File: src/rtl/sumador_pkg.sv
// Shared types, defaults and helpers for the pipelined CLA adder/subtractor.
package sumador_pkg;

    typedef enum logic {SUMA = 1'b0, RESTA = 1'b1} t_modo_suma;

    localparam int N_DEF      = 32;
    localparam int G_DEF      = 4;
    localparam int ETAPAS_DEF = 2;

    // Two's-complement overflow: same-sign operands giving a result of the other sign.
    function automatic logic desborde_f(input logic a_msb, input logic b_msb, input logic r_msb);
        return (a_msb == b_msb) && (r_msb != a_msb);
    endfunction

    // Flattened lookahead carry into position i from generate/propagate vectors:
    // c[i] = cin&p[0..i-1] | OR_j g[j]&p[j+1..i-1]. Each term is an independent AND,
    // so the result is a sum of products rather than a ripple chain. Supports up to
    // 64 positions, well above any practical group or groups-per-slice count.
    function automatic logic carry_la(input logic [63:0] g, input logic [63:0] p,
                                      input logic cin, input int i);
        logic c;
        logic t;
        c = cin;
        for (int j = 0; j < i; j++) c = c & p[j];
        for (int j = 0; j < i; j++) begin
            t = g[j];
            for (int m = j + 1; m < i; m++) t = t & p[m];
            c = c | t;
        end
        return c;
    endfunction

endpackage

File: src/rtl/cla_bloque.sv
// G-bit carry-lookahead group: sum bits plus group generate/propagate for the
// lookahead unit one level up.
module cla_bloque
    import sumador_pkg::*;
#(
    parameter int G = 4
) (
    input  logic [G-1:0] a,
    input  logic [G-1:0] b,
    input  logic         cin,
    output logic [G-1:0] s,
    output logic         gen,
    output logic         prop
);

    logic [G-1:0] w_g;
    logic [G-1:0] w_p;
    logic [G-1:0] w_c;

    assign w_g = a & b;
    assign w_p = a ^ b;

    // Every bit carry is resolved directly from cin and the bit g/p terms.
    always_comb begin
        w_c = '0;
        for (int i = 0; i < G; i++) w_c[i] = carry_la(64'(w_g), 64'(w_p), cin, i);
    end

    assign s    = w_p ^ w_c;
    assign gen  = carry_la(64'(w_g), 64'(w_p), 1'b0, G);
    assign prop = &w_p;

endmodule

File: src/rtl/sumador_cla_segmentado.sv
// Pipelined carry-lookahead adder/subtractor. Stage k resolves slice k of the
// operands; the slice carry, the finished low result bits and the still
// unprocessed high operand bits travel together down the pipe.
module sumador_cla_segmentado
    import sumador_pkg::*;
#(
    parameter int N      = N_DEF,
    parameter int G      = G_DEF,
    parameter int ETAPAS = ETAPAS_DEF
) (
    input  logic         clk,
    input  logic         rst_n,
    input  logic         ValidoIn,
    output logic         ListoIn,
    input  logic [N-1:0] Operando1,
    input  logic [N-1:0] Operando2,
    input  logic         CarryIn,
    input  logic         Modo,
    output logic         ValidoOut,
    input  logic         ListoOut,
    output logic [N-1:0] Resultado,
    output logic         CarryOut,
    output logic         Desborde,
    output logic         Cero
);

    localparam int W  = N / ETAPAS;  // slice width per stage
    localparam int NG = W / G;       // lookahead groups per slice

    if ((ETAPAS < 1) || (N % (G * ETAPAS) != 0)) begin : g_chk_param
        $fatal(1, "sumador_cla_segmentado: N must be a multiple of G*ETAPAS, ETAPAS >= 1");
    end

    t_modo_suma   w_modo;
    logic [N-1:0] w_b_ef;
    logic         w_cin_ef;
    logic         w_avanza;

    // Subtraction is A + ~B + 1: invert B up front, force the incoming carry.
    assign w_modo   = t_modo_suma'(Modo);
    assign w_b_ef   = (w_modo == RESTA) ? ~Operando2 : Operando2;
    assign w_cin_ef = (w_modo == RESTA) ? 1'b1 : CarryIn;

    // Whole pipe moves in lockstep; it only freezes when the tail is full and blocked.
    assign w_avanza = !g_etapa[ETAPAS-1].r_v || ListoOut;
    assign ListoIn  = w_avanza;

    for (genvar k = 0; k < ETAPAS; k++) begin : g_etapa
        localparam int LO = k * W;

        logic [N-LO-1:0]    w_a_rest;
        logic [N-LO-1:0]    w_b_rest;
        logic [(k+1)*W-1:0] w_acc;
        logic               w_ci;
        logic               w_vin;
        logic [W-1:0]       w_a;
        logic [W-1:0]       w_b;
        logic [W-1:0]       w_s;
        logic [NG-1:0]      w_gg;
        logic [NG-1:0]      w_gp;
        logic [NG:0]        w_gc;
        logic               r_v;
        logic               r_c;
        logic [(k+1)*W-1:0] r_s;

        if (k == 0) begin : g_ent
            assign w_a_rest = Operando1;
            assign w_b_rest = w_b_ef;
            assign w_ci     = w_cin_ef;
            assign w_vin    = ValidoIn;
            assign w_acc    = w_s;
        end else begin : g_ent
            assign w_a_rest = g_etapa[k-1].g_fwd.r_a;
            assign w_b_rest = g_etapa[k-1].g_fwd.r_b;
            assign w_ci     = g_etapa[k-1].r_c;
            assign w_vin    = g_etapa[k-1].r_v;
            assign w_acc    = {w_s, g_etapa[k-1].r_s};
        end

        assign w_a = w_a_rest[W-1:0];
        assign w_b = w_b_rest[W-1:0];

        for (genvar j = 0; j < NG; j++) begin : g_grp
            cla_bloque #(.G(G)) u_cla (
                .a    (w_a[j*G +: G]),
                .b    (w_b[j*G +: G]),
                .cin  (w_gc[j]),
                .s    (w_s[j*G +: G]),
                .gen  (w_gg[j]),
                .prop (w_gp[j])
            );
        end

        // Group-level lookahead: every group carry straight from the slice carry-in.
        always_comb begin
            w_gc = '0;
            for (int i = 0; i <= NG; i++) w_gc[i] = carry_la(64'(w_gg), 64'(w_gp), w_ci, i);
        end

        // Stage valid shifts every advance; data only loads with a real beat so
        // the outputs keep their last result across bubbles.
        always_ff @(posedge clk or negedge rst_n) begin
            if (!rst_n) begin
                r_v <= 1'b0;
                r_c <= 1'b0;
                r_s <= '0;
            end else if (w_avanza) begin
                r_v <= w_vin;
                if (w_vin) begin
                    r_c <= w_gc[NG];
                    r_s <= w_acc;
                end
            end
        end

        if (k < ETAPAS - 1) begin : g_fwd
            logic [N-LO-W-1:0] r_a;
            logic [N-LO-W-1:0] r_b;

            // High operand bits not yet consumed ride along with the beat.
            always_ff @(posedge clk or negedge rst_n) begin
                if (!rst_n) begin
                    r_a <= '0;
                    r_b <= '0;
                end else if (w_avanza && w_vin) begin
                    r_a <= w_a_rest[N-LO-1:W];
                    r_b <= w_b_rest[N-LO-1:W];
                end
            end
        end else begin : g_fin
            logic r_desb;
            logic r_cero;

            // Flags need the full-width result, which only exists in the last stage.
            always_ff @(posedge clk or negedge rst_n) begin
                if (!rst_n) begin
                    r_desb <= 1'b0;
                    r_cero <= 1'b0;
                end else if (w_avanza && w_vin) begin
                    r_desb <= desborde_f(w_a[W-1], w_b[W-1], w_s[W-1]);
                    r_cero <= (w_acc == '0);
                end
            end
        end
    end

    assign ValidoOut = g_etapa[ETAPAS-1].r_v;
    assign Resultado = g_etapa[ETAPAS-1].r_s;
    assign CarryOut  = g_etapa[ETAPAS-1].r_c;
    assign Desborde  = g_etapa[ETAPAS-1].g_fin.r_desb;
    assign Cero      = g_etapa[ETAPAS-1].g_fin.r_cero;

endmodule

File: config.mk
export PLATFORM = asap7
export DESIGN_NAME = sumador_cla_segmentado
export DESIGN_NICKNAME = d
export VERILOG_FILES = /design/src/rtl/sumador_pkg.sv /design/src/rtl/cla_bloque.sv /design/src/rtl/sumador_cla_segmentado.sv
export SDC_FILE = /design/constraint.sdc
export NUM_CORES = 1
export LEC_CHECK = 0
export ABC_AREA = 1
export BUFFER_PORTS_ARGS = -buffer_cell BUFx2_ASAP7_75t_R
export CORE_MARGIN = 2
export CORE_UTILIZATION = 50
export CORNER = TC
export CTS_BUF_LIST = BUFx4_ASAP7_75t_R
export CTS_CLUSTER_SIZE = 16
export DETAILED_ROUTE_END_ITERATION = 10
export PLACE_DENSITY_LB_ADDON = 0.25
export SLEW_MARGIN = 20
export SYNTH_ARGS = -nofsm -noshare
export SYNTH_HDL_FRONTEND = slang
export SYNTH_SLANG_ARGS = --single-unit
export TNS_END_PERCENT = 5
File: constraint.sdc
# times in ps, capacitances in fF
create_clock -name clk -period 890 [get_ports clk]
set_clock_uncertainty 10 [all_clocks]
set_input_delay 267 -clock clk [delete_from_list [all_inputs] [get_ports clk]]
set_output_delay 267 -clock clk [all_outputs]
set_load 0.5 [all_outputs]
==> results of run 1 <==
## through the flow
stage | area [sq um] | hold WS, ps | worst slack [ps] | cells
finish | 91.80 | 48.64 | 229.1 | 828
global route | 91.80 | 51.56 | 223.1 | 828
CTS | 91.80 | 48.46 | 229.9 | 828
detailed placement | 90.50 | 49.04 | 183.4 | 813
global placement | 90.50 | 49.15 | 192.9 | 813
floorplan | 81.65 | 45.83 | 282.7 | 635
## registers in the layout, summed over array words and instances, names as in the netlist
register / count
Cero: 1
g_etapa.g_fwd.r_b: 16
g_etapa.g_fwd.r_a: 16
Resultado: 32
g_etapa.r_c: 1
g_etapa.r_s: 16
g_etapa.r_v: 1
ValidoOut: 1
Desborde: 1
CarryOut: 1
## kinds of logic after synthesis
family	count (synthesis)	share of synthesized area (%)
AO/OA/AOI/OAI	115	14.09
adder cells (fa/ha/maj)	26	6.286
buffers and inverters	108	7.240
XOR/XNOR	64	13.30
AND/OR/NAND/NOR	150	17.19
flip-flops	86	41.83
other	1	0.05613
## final cells by class
class | count | area [sq um] | share of cell area [%]
tap | 90 | 2.624 | 2.859
multi-input combinational | 355 | 39.66 | 43.20
sequential | 86 | 32.60 | 35.51
tie | 86 | 3.762 | 4.098
clock buffer | 9 | 0.9185 | 1.001
timing repair buffer | 108 | 7.975 | 8.688
clock inverter | 6 | 0.3791 | 0.4130
inverter | 88 | 3.878 | 4.225
## cell usage in the layout, fill, tap and decap left out, types with 3 or more instances in the layout
cell type and instances:
OR5x1 3, INVx2 6, NOR2x1 85, XNOR2x2 10, OAI21x1 9, AOI21x1 10, FAx1 20, NAND2x1 20
AND3x1 13, BUFx2 105, DFFASRHQNx1 86, XOR2x2 47, BUFx4 9, AND2x2 17, XOR2x1 5, MAJx2 4
OR3x1 6, AO21x1 87, INVx1 86, TIEHIx1 86
## per-layer routing
metal	track usage, %	vias to the layer above	part of all wire [%]
M7	0	-	0
M6	0	0	0
M1	-	1938	-
M3	12.83	291	46
M5	3.470	0	7.1
M2	14.56	2750	37
M4	2.466	74	10
## power by group
part / switching [mW] / internal (mW) / leakage, nW
sequential: 0.0261 / 0.147 / 14.6
clock: 0.0381 / 0.0203 / 1.43
combinational: 0.0911 / 0.100 / 38.0
total: 0.155 / 0.268 / 54.1
## worst register-to-register path: cells and delay by family (launching register included)
family	cells	stage delay, ps
AND/OR/NAND/NOR	2	89
adder cells (fa/ha/maj)	5	174
AO/OA/AOI/OAI	7	149
buffers and inverters	3	59
flip-flops	1	82
## how the worst min path moves through the flow
stage               slack, ps               end              from
floorplan                  46  Cero$_DFFE_PN0P_  Cero$_DFFE_PN0P_
global placement           49  Cero$_DFFE_PN0P_  Cero$_DFFE_PN0P_
detailed placement         49  Cero$_DFFE_PN0P_  Cero$_DFFE_PN0P_
CTS                        48  Cero$_DFFE_PN0P_  Cero$_DFFE_PN0P_
global route               52  Cero$_DFFE_PN0P_  Cero$_DFFE_PN0P_
finish                     49  Cero$_DFFE_PN0P_  Cero$_DFFE_PN0P_
==> run_results.csv, run 1 <==
group,metric,value,unit
synth,synthesis.instances,550,
synth,synth_ff_type,"DFFASRHQNx1",
synth,syn_avg_cell_area,0.1417,sq um
layout,fill_cells,799,
route,wire_per_inst,1.786,microns
clock_network,clock_path_buffers,2,
die,die_y,16.48,microns
hold_path,min_path_type,"register to register",
sta,tightestPinTransition,241.6,ps
grt,grt_pass1_vias,4813,
place,portBuffers,106,
setup_path,worstSetupEndpoint,"ListoIn",
sta,rsz0062_at_grt,"false",
setup_path,path_cells,"BUFx2, NOR2x1, INVx1, BUFx2",
route,first_pass_iters,4,
setup_path,setup.worst_path.end_class,"primary output",
clock_network,clock_latency,65,ps
setup_path,path_common_cell,"BUFx2",
power_and_ir_drop,peakVddDrop,0.001325,V
sta,drv_slew,0,
setup_path,worstSetupStartpointType,"primary input",
route,drtIter0Drc,128,
grt,grtUsageTotal,6.772,%
outcome,outcome,"finished clean",
setup_path,crit_required,613,ps
setup_path,worstPathMaxFanout,9,
synth,yosysSeqAreaShare,41.83,%
synth,synth.most_common_cell,"AO21x1",
setup_path,reg2reg_depth,17,
sta,max_slew_margin,24.49,%
setup_path,arrival,384,ps
place,gp_congestion,0.5563,
route,route.detailed.drc,0,
layout,antenna_cells,0,
clock_network,numCtsBuffers,9,
clock_network,htreeDepth,3,
layout,final_util,60.83,%
route,drt-total-wl,1479,microns
synth,ys_types,35,
setup_path,rr_startpoint,"g_etapa[0].g_fwd.r_a[0]$_DFFE_PN0P_",
synth,yosysWarnings,1,
sta,finalSetupTns,0,ps
layout,syn_to_final_growth,17.79,%
setup_path,critical_path.startpoint,"ListoOut",
synth,synthArstFlopShare,100.0,%
setup_path,critPathKind,"primary input to primary output",
setup_path,worst-path-buf-inv,3,
sta,timing.final.crit_share,74.26,%
clock_network,cts_setup_buffers,0,
die,core,150.9,sq um
route,wl_m4,151,microns
synth,netlist_area,77.93,sq um
route,wl_m2,545,microns
synth,synth_top_area_share,41.83,%
setup_path,cp_top_family,"buffers and inverters",
route,vias,5053,
layout,nets,824,
die,initial_core_util,51.64,%
route,wl_m3,676,microns
sta,period_needed,660.9,ps
power_and_ir_drop,leakage,54.09,nW
grt,overflow,0,
clock_network,cts_resized,0,
die,ios,107,
setup_path,cp.depth,4,
setup_path,r2r-end,"Cero$_DFFE_PN0P_",
setup_path,r2r_slack,305,ps
place,dpl.hpwl,1190,microns
die,std_cell_rows,45,
clock_network,clock_sinks,86,
route,vias_per_cell,6.103,
grt,grt_max_degree,90,
route,drtAntennaViolNets,0,
synth,ys_top_cells_by_area,"DFFASRHQNx1 (42%), AO21x1 (9.9%), XOR2x2 (9.7%)",
job,cap_viol_max_count,0,
hold_path,hold_depth,1,
layout,drive_gt1_share,28.73,%
sta,setup_viol,0,
die,die_w,16.48,microns
clock_network,cts_tree,"done",
clock_network,cts-root-buf,"BUFx4",
setup_path,cpMaxStageDelayCell,"INVx1",
die,die_area,271.7,sq um
setup_path,cp_slowest_stage_delay,39,ps
synth,synthTopCellsByCount,"AO21x1 (88), DFFASRHQNx1 (86), INVx1 (86)",
sta,finalHoldViolations,0,
synth,synth-seq-cells,86,
grt,grt_pass1_wl,2359,microns
synth,yosysTopAreaCell,"DFFASRHQNx1",
clock_network,clkTransAtPathRegs,25,ps
power_and_ir_drop,total_power,0.4230,mW
clock_network,cts_hold_buf,0,
sta,timing.fmax,1513,MHz
power_and_ir_drop,p_per_area,4608,nW/um^2
No activity file was read; power rests on OpenSTA's default activity.
==> run 2, diff against run 1 <==
==> constraint.sdc (replaced) <==
# times in ps, capacitances in fF
create_clock -name clk -period 662 [get_ports clk]
set_clock_uncertainty 10 [all_clocks]
set_input_delay 198.6 -clock clk [delete_from_list [all_inputs] [get_ports clk]]
set_output_delay 198.6 -clock clk [all_outputs]
set_load 0.5 [all_outputs]
==> run 2 against run 1 <==
Utilization rose by 0.18 points. Worst setup slack got worse by 140 ps. Largest power group unchanged. First-iteration DRC count fell by 30%.
==> run_results.csv, run 2 (synthesis results as in run 1) <==
group,metric,value,unit
power_and_ir_drop,leakage,54.45,nW
clock_network,cts-root-buf,"BUFx4",
route,first_pass_iters,4,
clock_network,htreeDepth,3,
setup_path,path_common_cell,"FAx1",
grt,grt_max_degree,66,
sta,timing.final.crit_share,86.53,%
route,vias_per_cell,6.176,
setup_path,cpMaxStageDelayCell,"DFFASRHQNx1",
die,die_y,16.48,microns
clock_network,cts_setup_buffers,0,
clock_network,numCtsBuffers,9,
power_and_ir_drop,p_per_area,6170,nW/um^2
job,cap_viol_max_count,0,
die,core,150.9,sq um
power_and_ir_drop,p_seq_share,41.0,%
power_and_ir_drop,clockPowerShare,13.9,%
setup_path,crit_required,696,ps
layout,final_util,61.01,%
place,gp_congestion,0.5345,
setup_path,worstPathMaxFanout,4,
setup_path,critical_path.startpoint,"g_etapa[0].g_fwd.r_a[1]$_DFFE_PN0P_",
sta,timing.fmax,1746,MHz
hold_path,min_path_type,"register to register",
layout,drive_gt1_share,29.01,%
die,ios,107,
grt,grt_pass1_wl,2382,microns
clock_network,clock_sinks,86,
sta,max_slew_margin,33.50,%
layout,nets,827,
sta,finalHoldViolations,0,
place,portBuffers,106,
grt,grt_pass1_vias,4865,
sta,tightestPinTransition,212.8,ps
power_and_ir_drop,intPower,0.3599,mW
clock_network,clock_latency,65,ps
setup_path,setup.worst_path.end_class,"register",
die,initial_core_util,51.64,%
route,route.detailed.drc,0,
place,dpl.hpwl,1207,microns
hold_path,min-delay-start,"g_etapa[0].r_s[1]$_DFFE_PN0P_",
layout,antenna_cells,0,
sta,setup_viol,0,
layout,largest_register_ffs,32,
route,wire_per_inst,1.803,microns
layout,syn_to_final_growth,18.15,%
power_and_ir_drop,power_frac_comb,45.1,%
setup_path,cp_slowest_stage_delay,79,ps
setup_path,path_cells,"AO22x1, OAI22x1, AO21x1, AOI21x1, AOI21x1, MAJx2, AOI21x1, FAx1, INVx1, FAx1, INVx1, FAx1, INVx1, FAx1, OR3x1, OR5x1, OAI22x1",
grt,overflow,0,
clock_network,cts_tree,"done",
setup_path,arrival,607,ps
sta,drv_slew,0,
outcome,outcome,"finished clean",
layout,mostFrequentLayoutCells,"BUFx2 (105), AO21x1 (87), DFFASRHQNx1 (86), TIEHIx1 (86), INVx1 (86)",
clock_network,cts_hold_buf,0,
setup_path,worstSetupStartpointType,"register",
setup_path,cp_top_family,"adder cells",
clock_network,clock_path_buffers,2,
setup_path,worst-path-buf-inv,3,
route,drtIter0Drc,90,
power_and_ir_drop,sw_frac_of_total,36.64,%
setup_path,critPathKind,"register to register",
route,drt-total-wl,1498,microns
sta,finalSetupTns,0,ps
sta,rsz0062_at_grt,"false",
layout,final_common_cell,"BUFx2",
setup_path,rr_startpoint,"g_etapa[0].g_fwd.r_a[1]$_DFFE_PN0P_",
die,die_area,271.7,sq um
clock_network,cts_resized,0,
clock_network,clkTransAtPathRegs,25,ps
route,drtAntennaViolNets,0,
die,die_w,16.48,microns
power_and_ir_drop,peakVddDrop,0.001536,V
route,vias,5132,
die,std_cell_rows,45,
sta,period_needed,572.8,ps
power_and_ir_drop,switching_power,0.2081,mW
grt,grtUsageTotal,6.853,%
-- run 2: cell count changes in the layout (fill, tap and decap cells not counted), sizes merged --
cell,before,now
BUF,117,120
-- run 2: metrics by stage --
step | std cells | worst slack (ps) | area (sq um) | hold WS [ps] | total power, mW
after floorplan | 635 | 121.7 | 81.65 | 45.83 | 0.4316
after global placement | 816 | 78.34 | 90.76 | 49.64 | 0.4927
after detailed placement | 816 | 72.18 | 90.76 | 51.26 | 0.4963
after CTS | 831 | 85.80 | 92.07 | 50.67 | 0.5735
after global routing | 831 | 58.92 | 92.07 | 51.68 | 0.5944
final | 831 | 89.18 | 92.07 | 51.18 | 0.5681
-- run 2: worst paths after layout --
| kind | to | slack, ps | cells past startpoint |
|---|---|---|---|
| max in group asynchronous | Resultado[12]$_DFFE_PN0P_ | 358 | 2 |
| min in group asynchronous | Resultado[4]$_DFFE_PN0P_ | 149 | 1 |
| min reg2reg | g_etapa[0].r_s[1]$_DFFE_PN0P_ | 51 | 1 |
| max reg2reg | Cero$_DFFE_PN0P_ | 89 | 17 |
| max | Cero$_DFFE_PN0P_ | 89 | 17 |
| min | g_etapa[0].r_s[1]$_DFFE_PN0P_ | 51 | 1 |
-- run 2: area by class of cell --
cell class | instances | area (sq um)
fill | 836 | 58.83
multi-input combinational | 355 | 39.66
sequential | 86 | 32.60
timing repair buffer | 111 | 8.238
inverter | 88 | 3.878
tie | 86 | 3.762
tap | 90 | 2.624
clock buffer | 9 | 0.9185
clock inverter | 6 | 0.3937
-- run 2: metal layers --
layer | track usage [%] | vias up | routed length [microns]
M7 | 0 | - | 0
M1 | - | 1942 | -
M2 | 15.14 | 2806 | 537
M4 | 2.348 | 75 | 170
M5 | 3.500 | 2 | 103
M3 | 12.77 | 307 | 685
M6 | 0 | 0 | 0
-- run 2: power by group through the flow --
stage	Combinational [mW]	Sequential, mW	Clock [mW]
2_1_floorplan	0.199	0.232	0
3_3_place_gp	0.256	0.237	0
3_5_place_dp	0.259	0.237	0
4_1_cts	0.260	0.233	0.0804
5_1_grt	0.273	0.236	0.0853
6_report	0.256	0.233	0.0788
